`src/rtl/prim_ram_np_cfg_seq.sv`:
```
// prim_ram_np_cfg_seq: applies a captured per-port RAM configuration one port
// at a time, holding each port's requester around its update.
// Optional busy-wait timeout in HOLD: define PRIM_RAM_CFG_SEQ_TIMEOUT_EN.
//
//   state  | meaning
//   IDLE   | waiting for cfg_req_i
//   SEL    | compare shadow vs applied slice for port idx, skip if equal
//   HOLD   | port idx held, waiting for it to go idle
//   APPLY  | port idx held, its ram_cfg slice loads at the end of the cycle
//   SETTLE | port idx held while the new config settles
//   DONE   | one-cycle ack, then back to IDLE
module prim_ram_np_cfg_seq #(
  parameter int NumPorts      = 2,
  parameter int CfgW          = 4,
  parameter int SettleCycles  = 4,
  parameter int TimeoutCycles = 256,
  parameter logic [NumPorts*(CfgW+1)-1:0] ResetCfg = '0
) (
  input  logic                          clk_i,
  input  logic                          rst_i,
  input  logic                          cfg_req_i,
  input  logic [NumPorts*(CfgW+1)-1:0]  cfg_i,
  input  logic [NumPorts-1:0]           port_active_i,
  output logic [NumPorts-1:0]           port_hold_o,
  output logic [NumPorts*(CfgW+1)-1:0]  ram_cfg_o,
  output logic                          cfg_busy_o,
  output logic                          cfg_ack_o,
  output logic [NumPorts-1:0]           timeout_o
);

  localparam int SliceW = CfgW + 1;
  localparam int TotW   = NumPorts * SliceW;
  localparam int IdxW   = (NumPorts > 1) ? $clog2(NumPorts) : 1;
  localparam int SetW   = $clog2(SettleCycles + 1);

  if (NumPorts < 1) begin : g_bad_num_ports
    $error("prim_ram_np_cfg_seq: NumPorts must be >= 1");
  end
  if (SettleCycles < 1) begin : g_bad_settle
    $error("prim_ram_np_cfg_seq: SettleCycles must be >= 1");
  end
  if (TimeoutCycles < 1) begin : g_bad_timeout
    $error("prim_ram_np_cfg_seq: TimeoutCycles must be >= 1");
  end

  typedef enum logic [2:0] {
    ST_IDLE,
    ST_SEL,
    ST_HOLD,
    ST_APPLY,
    ST_SETTLE,
    ST_DONE
  } state_e;

  state_e            state_q, state_d;
  logic [IdxW-1:0]   idx_q, idx_d;
  logic [TotW-1:0]   shadow_q, shadow_d;
  logic [TotW-1:0]   ram_cfg_q, ram_cfg_d;
  logic [SetW-1:0]   settle_q, settle_d;

  logic [SliceW-1:0] shadow_slice;
  logic [SliceW-1:0] cur_slice;
  logic              last_port;
  logic              active_sel;

`ifdef PRIM_RAM_CFG_SEQ_TIMEOUT_EN
  localparam int TmoW = $clog2(TimeoutCycles + 1);
  logic [TmoW-1:0]     tmo_cnt_q, tmo_cnt_d;
  logic [NumPorts-1:0] timeout_q, timeout_d;
`endif

  assign shadow_slice = shadow_q[int'(idx_q)*SliceW +: SliceW];
  assign cur_slice    = ram_cfg_q[int'(idx_q)*SliceW +: SliceW];
  assign last_port    = (int'(idx_q) == NumPorts - 1);
  assign active_sel   = port_active_i[idx_q];

  // Next-state and datapath updates for the port-by-port sequence.
  always_comb begin
    state_d   = state_q;
    idx_d     = idx_q;
    shadow_d  = shadow_q;
    ram_cfg_d = ram_cfg_q;
    settle_d  = settle_q;
`ifdef PRIM_RAM_CFG_SEQ_TIMEOUT_EN
    tmo_cnt_d = tmo_cnt_q;
    timeout_d = timeout_q;
`endif
    unique case (state_q)
      ST_IDLE: begin
        if (cfg_req_i) begin
          shadow_d = cfg_i;
          idx_d    = '0;
          state_d  = ST_SEL;
`ifdef PRIM_RAM_CFG_SEQ_TIMEOUT_EN
          timeout_d = '0;
`endif
        end
      end
      ST_SEL: begin
`ifdef PRIM_RAM_CFG_SEQ_TIMEOUT_EN
        tmo_cnt_d = TmoW'(TimeoutCycles);
`endif
        if (shadow_slice == cur_slice) begin
          if (last_port) begin
            state_d = ST_DONE;
          end else begin
            idx_d = idx_q + IdxW'(1);
          end
        end else begin
          state_d = ST_HOLD;
        end
      end
      ST_HOLD: begin
        if (!active_sel) begin
          state_d = ST_APPLY;
        end
`ifdef PRIM_RAM_CFG_SEQ_TIMEOUT_EN
        else if (tmo_cnt_q == TmoW'(1)) begin
          // Give up on this port: leave its config alone and move on.
          timeout_d[idx_q] = 1'b1;
          if (last_port) begin
            state_d = ST_DONE;
          end else begin
            idx_d   = idx_q + IdxW'(1);
            state_d = ST_SEL;
          end
        end else begin
          tmo_cnt_d = tmo_cnt_q - TmoW'(1);
        end
`endif
      end
      ST_APPLY: begin
        ram_cfg_d[int'(idx_q)*SliceW +: SliceW] = shadow_slice;
        settle_d = SetW'(SettleCycles);
        state_d  = ST_SETTLE;
      end
      ST_SETTLE: begin
        settle_d = settle_q - SetW'(1);
        if (settle_q == SetW'(1)) begin
          if (last_port) begin
            state_d = ST_DONE;
          end else begin
            idx_d   = idx_q + IdxW'(1);
            state_d = ST_SEL;
          end
        end
      end
      ST_DONE: begin
        state_d = ST_IDLE;
      end
      default: begin
        state_d = ST_IDLE;
      end
    endcase
  end

  // State and datapath registers with synchronous reset.
  always_ff @(posedge clk_i) begin
    if (rst_i) begin
      state_q   <= ST_IDLE;
      idx_q     <= '0;
      shadow_q  <= '0;
      ram_cfg_q <= ResetCfg;
      settle_q  <= '0;
`ifdef PRIM_RAM_CFG_SEQ_TIMEOUT_EN
      tmo_cnt_q <= '0;
      timeout_q <= '0;
`endif
    end else begin
      state_q   <= state_d;
      idx_q     <= idx_d;
      shadow_q  <= shadow_d;
      ram_cfg_q <= ram_cfg_d;
      settle_q  <= settle_d;
`ifdef PRIM_RAM_CFG_SEQ_TIMEOUT_EN
      tmo_cnt_q <= tmo_cnt_d;
      timeout_q <= timeout_d;
`endif
    end
  end

  // Hold only the port being worked on, and only while it is being changed.
  always_comb begin
    port_hold_o = '0;
    if (state_q inside {ST_HOLD, ST_APPLY, ST_SETTLE}) begin
      port_hold_o[idx_q] = 1'b1;
    end
  end

  assign ram_cfg_o  = ram_cfg_q;
  assign cfg_busy_o = (state_q != ST_IDLE);
  assign cfg_ack_o  = (state_q == ST_DONE);

`ifdef PRIM_RAM_CFG_SEQ_TIMEOUT_EN
  assign timeout_o = timeout_q;
`else
  assign timeout_o = '0;
`endif

endmodule
```
`config.mk`:
```
export PLATFORM = asap7
export DESIGN_NAME = prim_ram_np_cfg_seq
export DESIGN_NICKNAME = d
export VERILOG_FILES = /design/src/rtl/prim_ram_np_cfg_seq.sv
export SDC_FILE = /design/constraint.sdc
export NUM_CORES = 1
export LEC_CHECK = 0
export BUFFER_PORTS_ARGS = -buffer_cell BUFx2_ASAP7_75t_R
export CORE_MARGIN = 2
export CORE_UTILIZATION = 51
export CORNER = WC
export DETAILED_ROUTE_END_ITERATION = 8
export PLACE_DENSITY_LB_ADDON = 0.05
export SLEW_MARGIN = 20
export SYNTH_ARGS = -nofsm -noshare
export SYNTH_HDL_FRONTEND = slang
export SYNTH_SLANG_ARGS = --single-unit
```
`constraint.sdc`:
```
# times in ps, capacitances in fF
create_clock -name clk_i -period 320 [get_ports clk_i]
set_input_delay 0 -clock clk_i [delete_from_list [all_inputs] [get_ports clk_i]]
set_output_delay 0 -clock clk_i [all_outputs]
set_load 1 [all_outputs]
```
==> metrics.txt, run 1 <==
M3 Wirelength 256 µm; ANT cells 0; M4 wire len 30 µm; Period minus WS final 353 ps; Top Ports 31; # rows 25; Worst VDD drop 3.45 mV; slew margin rel. 62.1%; clock-pin slew on the worst setup and hold paths 74 ps; endpoints failing setup 25; Highest Signal Layer M5; H-tree level count 1; Clock Sinks 27; dominant synthesized flop cell DFFHQNx1; Worst-Skew Late Latency 78 ps; M2 WL 186 µm; worst hold start cfg_i[7]; largest net degree at the start of global routing 16; core footprint 46.3 µm²; worst endpoint required time 378 ps; via/cell ratio 5.82; CTS tree done; Clock Path Buffers 2; largest area contributor in the netlist DFFHQNx1; sequential fraction of the synthesis area 32.3%; CP Class register to register; final worst setup slack -33.1 ps; ys async rst share 0%; Clock Skew 7.79 ps; GPL Wtd Cong 0.593; share of cells above drive strength 1 63.6%; Worst setup EP type register; post-synthesis cell count 185; antenna-violating nets left 0; area of the mapped netlist 24.4 µm²; worst reg2reg path depth 5; Final Hold Fails 0; first-pass GRT wire length 799 µm; via count 1,873; Critical Path Fanout Max 4; Worst Path Arrival 411 ps; Final nets 288; worst hold path class primary input to register; Synthesis Warnings 1; Max-Cap Viols 0; GRT overflow 0; top cells by area, synth DFFHQNx1, OA211x2, BUFx6f; chip width 10.9 µm; post-route DRC violation count 0; Seq cells post-synth 27; GR Util All Layers 4.93%; Multi-input gate area 12.0 µm²; Synth cell types 34; RSZ-0062 raised after global routing true; power density cells 12,900 nW/µm²; Worst Setup SP ram_cfg_o[8]; total die area 119 µm²; total wire length 492 µm; status complete, but fails checks; syn_area_per_cell 0.132 µm²; leakage power 450 nW; die height 10.9 µm; setup slack after placement -28.6 ps; Slew @ Worst Pin 121 ps; dpl hpwl 354 µm; Max Clock Freq 2830 MHz; DR WL/cell 1.53 µm; fillcell total 246; Initial Util 52.7%; cell with the most instances after synthesis DFFHQNx1; DRT iter0 DRCs 48; fin crit share 110%; # port buffers 28; CTS Root Cell BUFx2; Area Growth Syn to Fin 31.5%; FF-to-FF Start ram_cfg_o[8]; drt first pass iters 4; number of global-route vias before repair 1,803; hold_ws 9.63 ps; Slew Viols, Final 0; Post-synth top cells DFFHQNx1, NAND2x1, OA211x2, BUFx6f, INVx1; Sequential cell area 7.87 µm²; post-synth top area share 32.3%; crit start category register; TritonCTS Buffers 3; violated checks negative setup slack; Worst Hold Depth 4
-- flip-flops by register name, summed over array words and instances, names as in the netlist --
register,flops
idx_q,1
ram_cfg_o,10
state_q,3
shadow_q,10
settle_q,3
-- repair_timing --
action / 4_1_cts / 5_1_grt
gates cloned: 2 / 1
pin swaps: 13 / 7
resized for setup: 22 / 5
hold buffers: 25 / 0
setup endpoints to repair: 26 / 30
setup buffers: 12 / 3
endpoints found under the hold margin: 14 / 0
-- report_power, final --
group	switching, W	internal [W]
Combinational	0.000100	0.000142
Clock	0.0000245	0.0000180
Sequential	0.0000144	0.000112
-- cell usage in the layout (no fill, tap or decap), drive strengths merged --
cell    Yosys  routed
AOI221      1       1
DFFHQN     27      27
AOI21       3       3
NAND2      26      26
OR3         3       3
BUF        33     119
AND5        1       1
AND3       12      12
OR4         1       1
OAI21       2       2
OA211      22      22
AND4        4       4
XNOR2      10      10
TIELO       1       2
OA21        3       3
AO22        1       1
AND2        6       6
OR2         1       1
NOR2        2       2
AO21        5       5
AO221       2       2
INV        18      18
AOI211      1       1
-- kinds of logic after synthesis --
logic type	Yosys count	synth area share, %
other	1	0.179
flip-flops	27	32.3
AND/OR/NAND/NOR	56	21.4
buffers and inverters	51	20.0
AO/OA/AOI/OAI	40	19.4
XOR/XNOR	10	6.76
-- metrics by stage --
step | power [W] | cell area [µm²] | instances | util (%) | TNS, ps
floorplan | 0.000307 | 24.5 | 186 | - | -625
global placement | 0.000337 | 27.7 | 276 | 59.9 | -105
detailed placement | 0.000339 | 27.7 | 276 | 59.9 | -164
CTS | 0.000409 | 31.6 | 318 | 68.3 | -311
global route | 0.000427 | 32.0 | 322 | 69.2 | -678
finish | 0.000412 | 32.0 | 322 | 69.2 | -435
-- final timing paths --
| check | slack (ps) | to |
|---|---|---|
| min reg2reg | 130 | settle_q[1] |
| max | -33 | idx_q |
| min | 10 | shadow_q[7] |
| max reg2reg | -33 | idx_q |
-- routing by layer --
layer,vias to the layer above,GRT usage [%]
M3,88,10.5
M7,-,0
M4,25,1.53
M6,0,0
M5,0,1.60
M2,993,10.0
M1,767,-
-- area by class of cell --
type / count / area share, %
inverters: 18 / 2.82
flip-flops and latches: 27 / 24.6
clock buffers: 4 / 1.32
tie cells: 2 / 0.273
multi-input cells: 106 / 37.3
repair buffers: 115 / 29.2
well taps: 50 / 4.55
-- critical path, cell delays in order, from the launching register on --
cell      delay [ps]
DFFHQNx1         101
XNOR2x2           49
AND4x2            51
AO22x2            41
AO221x1           40
AND4x2            51
Note: power is estimated with default switching activity, not from simulation.
==> run 2, diff against run 1 <==
Settings changed: CORE_UTILIZATION 51 to 55, SLEW_MARGIN 20 to default.
Clock period 320 ps to 330 ps, I/O delays scaled along.
==> run 2 against run 1 <==
Effect of this change:
- register-to-register slack better by 12 ps
- critical endpoint is now port_hold_o[0]
- largest power group unchanged
- critical path type is now register to primary output
- die area is 4.6% lower
- the run still ends with negative setup slack unresolved
- utilization is 3.1 points higher
==> metrics.txt, run 2 (same netlist as run 1, synthesis figures left out) <==
CTS Root Cell BUFx2; M3 GRT Util 11.7% (+1.2 points); Max-Cap Viols 0 (unchanged); post-route DRC violation count 0 (unchanged); Max Clock Freq 2850 MHz; status complete, but fails checks; M4 usage 1.76% (+0.23 points); Worst setup EP type primary output; slew margin rel. 27.3% (-35 points); Slew @ Worst Pin 233 ps (+112 ps); via/cell ratio 5.95 (+2.4%); Final nets 273 (-5.2%); core footprint 42.7 µm² (-7.8%); dpl hpwl 343 µm (-3.3%); power density cells 12,400 nW/µm² (-3.8%); worst hold path class primary input to register; fin crit share 106%; final worst setup slack -21.0 ps (+12.1 ps); TritonCTS Buffers 3 (unchanged); GPL Wtd Cong 0.531 (-10%); endpoints failing setup 27 (+8.0%); final core occ 72.3% (+3.1 points); RSZ-0062 raised after global routing true; Clock Skew 7.74 ps (-0.0496 ps); Clock Sinks 27 (unchanged); GRT overflow 0 (unchanged); via count 1,816 (-3.0%); Worst-Skew Late Latency 78 ps (about the same); die height 10.7 µm (-2.3%); Slew Viols, Final 0 (unchanged); Final Hold Fails 0 (unchanged); clock-pin slew on the worst setup and hold paths 76 ps (about the same); leakage power 427 nW (-5.1%); Top Ports 31 (unchanged); # rows 24 (-4.0%); violated checks negative setup slack; GR Layer Usage M2 10.6% (+0.60 points); Pwr Total 0.000382 W (-7.3%); chip width 10.7 µm (-2.3%); Initial Util 57.1% (+4.4 points); # port buffers 28 (unchanged); total die area 114 µm² (-4.6%); commonest non-fill, non-tap cell in the layout BUFx2; DR WL/cell 1.59 µm (+3.9%); antenna-violating nets left 0 (unchanged); worst endpoint required time 330 ps (-48 ps); drt first pass iters 2 (-2); ANT cells 0 (unchanged); fillcell total 223 (-9.3%); CP Class register to primary output; hold_ws 6.84 ps (-2.79 ps); DRT iter0 DRCs 44 (-8.3%); Period minus WS final 351 ps; CTS tree done; share of cells above drive strength 1 63.0% (-0.57 points); total wire length 484 µm (-1.6%); first-pass GRT wire length 795 µm (-0.50%); GR Util All Layers 5.34% (+0.41 points); largest net degree at the start of global routing 26 (+10); crit start category register; Worst VDD drop 3.03 mV (-12%); number of global-route vias before repair 1,792 (-0.61%); H-tree level count 1 (unchanged); Worst Path Arrival 351 ps (-60 ps); Clock Path Buffers 2 (unchanged); Area Growth Syn to Fin 26.7%; most frequent cells in the layout BUFx2, DFFHQNx1, OA211x2, NAND2x1, INVx1; Critical Path Fanout Max 4 (unchanged); Most Crowded Layer GR M3
run 2: repair_timing:
action / 4_1_cts / 5_1_grt
setup endpoints to repair: 15 / 29
pin swaps: 10 / 4
hold buffers: 25 / 0
cloned: 3 / 0
endpoints found under the hold margin: 13 / 0
setup buffers: 7 / 1
resized for setup: 24 / 6
run 2: worst max-delay path, stage by stage (launching register included):
cell	delay, ps
DFFHQNx1	111
BUFx6f	40
AND2x4	31
BUFx6f	26
OA21x2	35
BUFx3	28
run 2: worst paths after layout:
| path | cells after the start | slack, ps | startpoint | end |
|---|---|---|---|---|
| setup reg to reg | 5 | -21 | shadow_q[1] | idx_q |
| setup / recovery | 5 | -21 | state_q[2] | port_hold_o[0] |
| hold / removal | 5 | 7 | cfg_req_i | idx_q |
| hold reg to reg | 2 | 125 | idx_q | idx_q |
run 2: where the power goes:
part,leakage (nW),total (W),switching (W),internal [W]
Clock,3.77,0.0000334,0.0000237,0.00000968
Sequential,71.9,0.000123,0.0000143,0.000109
Combinational,351,0.000225,0.0000956,0.000129
Total,427,0.000382,0.000134,0.000248
run 2: area by class of cell:
cell class	count	area, µm²	area share [%]
multi-input combinational	106	12.1	39.1
sequential	27	7.87	25.5
tap	48	1.40	4.53
tie	2	0.0875	0.283
timing repair buffer	100	8.22	26.6
inverter	18	0.919	2.97
clock buffer	4	0.292	0.944
run 2: layer usage:
| layer | up-vias | routed length, µm |
|---|---|---|
| M1 | 739 | - |
| M2 | 960 | 179 |
| M3 | 94 | 251 |
| M4 | 23 | 35 |
| M5 | 0 | 18 |
| M6 | 0 | 0 |
| M7 | - | 0 |
run 2: per-stage QoR:
step / cells / area, µm² / worst slack (ps) / TNS (ps)
4_1_cts: 304 / 30.6 / -20.8 / -318
2_1_floorplan: 186 / 24.5 / -19.9 / -385
3_5_place_dp: 266 / 27.1 / -16.8 / -31.1
6_report: 305 / 30.9 / -21.0 / -378
3_3_place_gp: 266 / 27.1 / -9.73 / -15.8
5_1_grt: 305 / 30.9 / -32.2 / -631
==> run 3, diff against run 2 <==
Settings changed: CORE_UTILIZATION 55 to 51.
Clock period 330 ps to 305 ps, I/O delays scaled along.
==> run 3 against run 2 <==
Effect of this change:
- the flow still finishes with violations (negative setup slack)
- hold slack lost 2.8 ps
- sequential share of layout area shrank 1.9 points
- global-route usage is essentially flat
- count of clock-buffer cells in the layout shrank 1
- wire length grew 9.5%
- register-to-register slack lost 34 ps
- via count grew 6.7%
- clock skew grew 1.9 ps
- total power grew 16%
- clock power grew 16%
- non-clock buffer count grew 26
- final cell count grew 9.2%
- critical path type is now register to register
- largest cell class unchanged
- largest power group unchanged
==> metrics.txt, run 3 (same netlist as run 1, synthesis figures left out) <==
status complete, but fails checks; violated checks negative setup slack; Worst Path Arrival 423 ps (+72 ps); Crit path largest cell delay 107 ps (-4 ps); Slew Viols, Final 0 (unchanged); TritonCTS Buffers 3 (unchanged); # port buffers 28 (unchanged); largest net degree at the start of global routing 18 (-31%); GPL Wtd Cong 0.573 (+7.9%); Slew @ Worst Pin 112 ps (-120 ps); Clock Sinks 27 (unchanged); first-pass GRT wire length 861 µm (+8.3%); antenna-violating nets left 0 (unchanged); CP top delay family buffers and inverters; Final Hold Fails 0 (unchanged); Critical-path top delay cell DFFHQNx1; Max Clock Freq 2780 MHz; Initial Util 52.7% (-4.4 points); CTS Root Cell BUFx2; final instance area 33.3 µm² (+7.9%); Clock Path Buffers 2 (unchanged); Worst VDD drop 3.24 mV (+7.0%); Sequential cell area 7.87 µm² (unchanged); chip width 10.9 µm (+2.4%); commonest non-fill, non-tap cell in the layout BUFx2; # rows 25 (+4.2%); Max-Cap Viols 0 (unchanged); Pwr Total 0.000445 W (+16%); CP Class register to register; Final Instance Count excl. Fillers 333 (+9.2%); Worst setup EP type register; Top Ports 31 (unchanged); GRT overflow 0 (unchanged); drt first pass iters 4 (+2); dpl hpwl 362 µm (+5.7%); CP most frequent cell BUFx3; total wire length 530 µm (+9.5%); Worst Hold Depth 5 (unchanged); share of cells above drive strength 1 66.4% (+3.4 points); most frequent cells in the layout BUFx2, DFFHQNx1, OA211x2, NAND2x1, BUFx3; Final nets 299 (+9.5%); number of global-route vias before repair 1,907 (+6.4%); die height 10.9 µm (+2.4%); Critical Path Fanout Max 5 (+1); Clock Skew 9.66 ps (+1.93 ps); via count 1,937 (+6.7%); worst reg2reg path depth 7 (+2); critical path depth in cells 7 (+2); hold_ws 4.09 ps (-2.75 ps); DR WL/cell 1.59 µm (+0.30%); critical-path cell list BUFx3 -> INVx2 -> AND2x4 -> BUFx2 -> AND3x2 -> BUFx3 -> OA211x2; CP bufs+invs 4 (+1); crit start category register; fin crit share 118%; endpoints failing setup 31 (+15%); worst hold path class primary input to register; Period minus WS final 360 ps; ANT cells 0 (unchanged); RSZ-0062 raised after global routing true; Worst-Skew Late Latency 82 ps (+4 ps); final worst setup slack -55.1 ps (-34.1 ps); Multi-input gate area 12.1 µm² (-0.12%); GR Util All Layers 5.37% (+0.028 points); Area Growth Syn to Fin 36.7%; DRT iter0 DRCs 34 (-23%); via/cell ratio 5.82 (-2.3%); H-tree level count 1 (unchanged); CTS tree done; fillcell total 252 (+13%); total die area 119 µm² (+4.9%); worst endpoint required time 368 ps (+38 ps); slew margin rel. 64.9% (+38 points); Cell Area, Placed 28.1 µm² (+3.9%); Inst Count DP 279 (+4.9%); Final TNS setup -1406 ps (-1028 ps); power density cells 13,400 nW/µm² (+7.9%); post-route DRC violation count 0 (unchanged); core footprint 46.3 µm² (+8.4%); leakage power 481 nW (+13%); clock-pin slew on the worst setup and hold paths 83 ps (+7 ps)
run 3: path summary, 6_finish.rpt:
path / slack (ps) / startpoint / to
max: -55 / state_q[1] / ram_cfg_o[3]
min: 4 / cfg_req_i / idx_q
max reg2reg: -55 / state_q[1] / ram_cfg_o[3]
min reg2reg: 129 / ram_cfg_o[2] / ram_cfg_o[2]
run 3: power by group:
group / switching, W / internal [W] / leakage [nW]
combinational: 0.000112 / 0.000161 / 405
clock: 0.0000284 / 0.0000102 / 4.95
sequential: 0.0000148 / 0.000118 / 71.9
total: 0.000155 / 0.000290 / 481
run 3: area by class of cell:
type / count / share of cell area, %
Multi-Input combinational cell: 106 / 36.2
Timing Repair Buffer: 126 / 31.8
Sequential cell: 27 / 23.6
Tap cell: 50 / 4.37
Inverter: 18 / 2.76
Clock buffer: 3 / 0.656
Clock inverter: 1 / 0.350
Tie cell: 2 / 0.262
run 3: layer usage:
layer | wire length, µm | track usage (%) | vias to the layer above
M6 | 0 | 0 | 0
M2 | 190 | 10.2 | 1042
M5 | 21 | 1.64 | 0
M7 | 0 | 0 | -
M1 | - | - | 792
M3 | 277 | 11.7 | 79
M4 | 40 | 2.26 | 24
run 3: repair_timing:
item | CTS | global route
setup buffers | 14 | 4
resized for setup | 30 | 12
pin swaps | 12 | 10
hold endpoints to repair | 13 | 5
hold buffers | 25 | 5
endpoints found under the setup margin | 31 | 31
cloned | 3 | 0
run 3: tightest hold or removal path: stages:
cell,delay [ps]
BUFx2,19
BUFx2,29
NAND2x2,17
BUFx6f,30
AND4x2,26
run 3: through the flow:
| stage | utilization [%] | worst slack (ps) |
|---|---|---|
| 4_1_cts | 69.6 | -50.0 |
| 2_1_floorplan | - | -44.9 |
| 3_3_place_gp | 60.8 | -36.2 |
| 5_1_grt | 72.0 | -63.6 |
| 3_5_place_dp | 60.8 | -41.5 |
| 6_report | 72.0 | -55.1 |
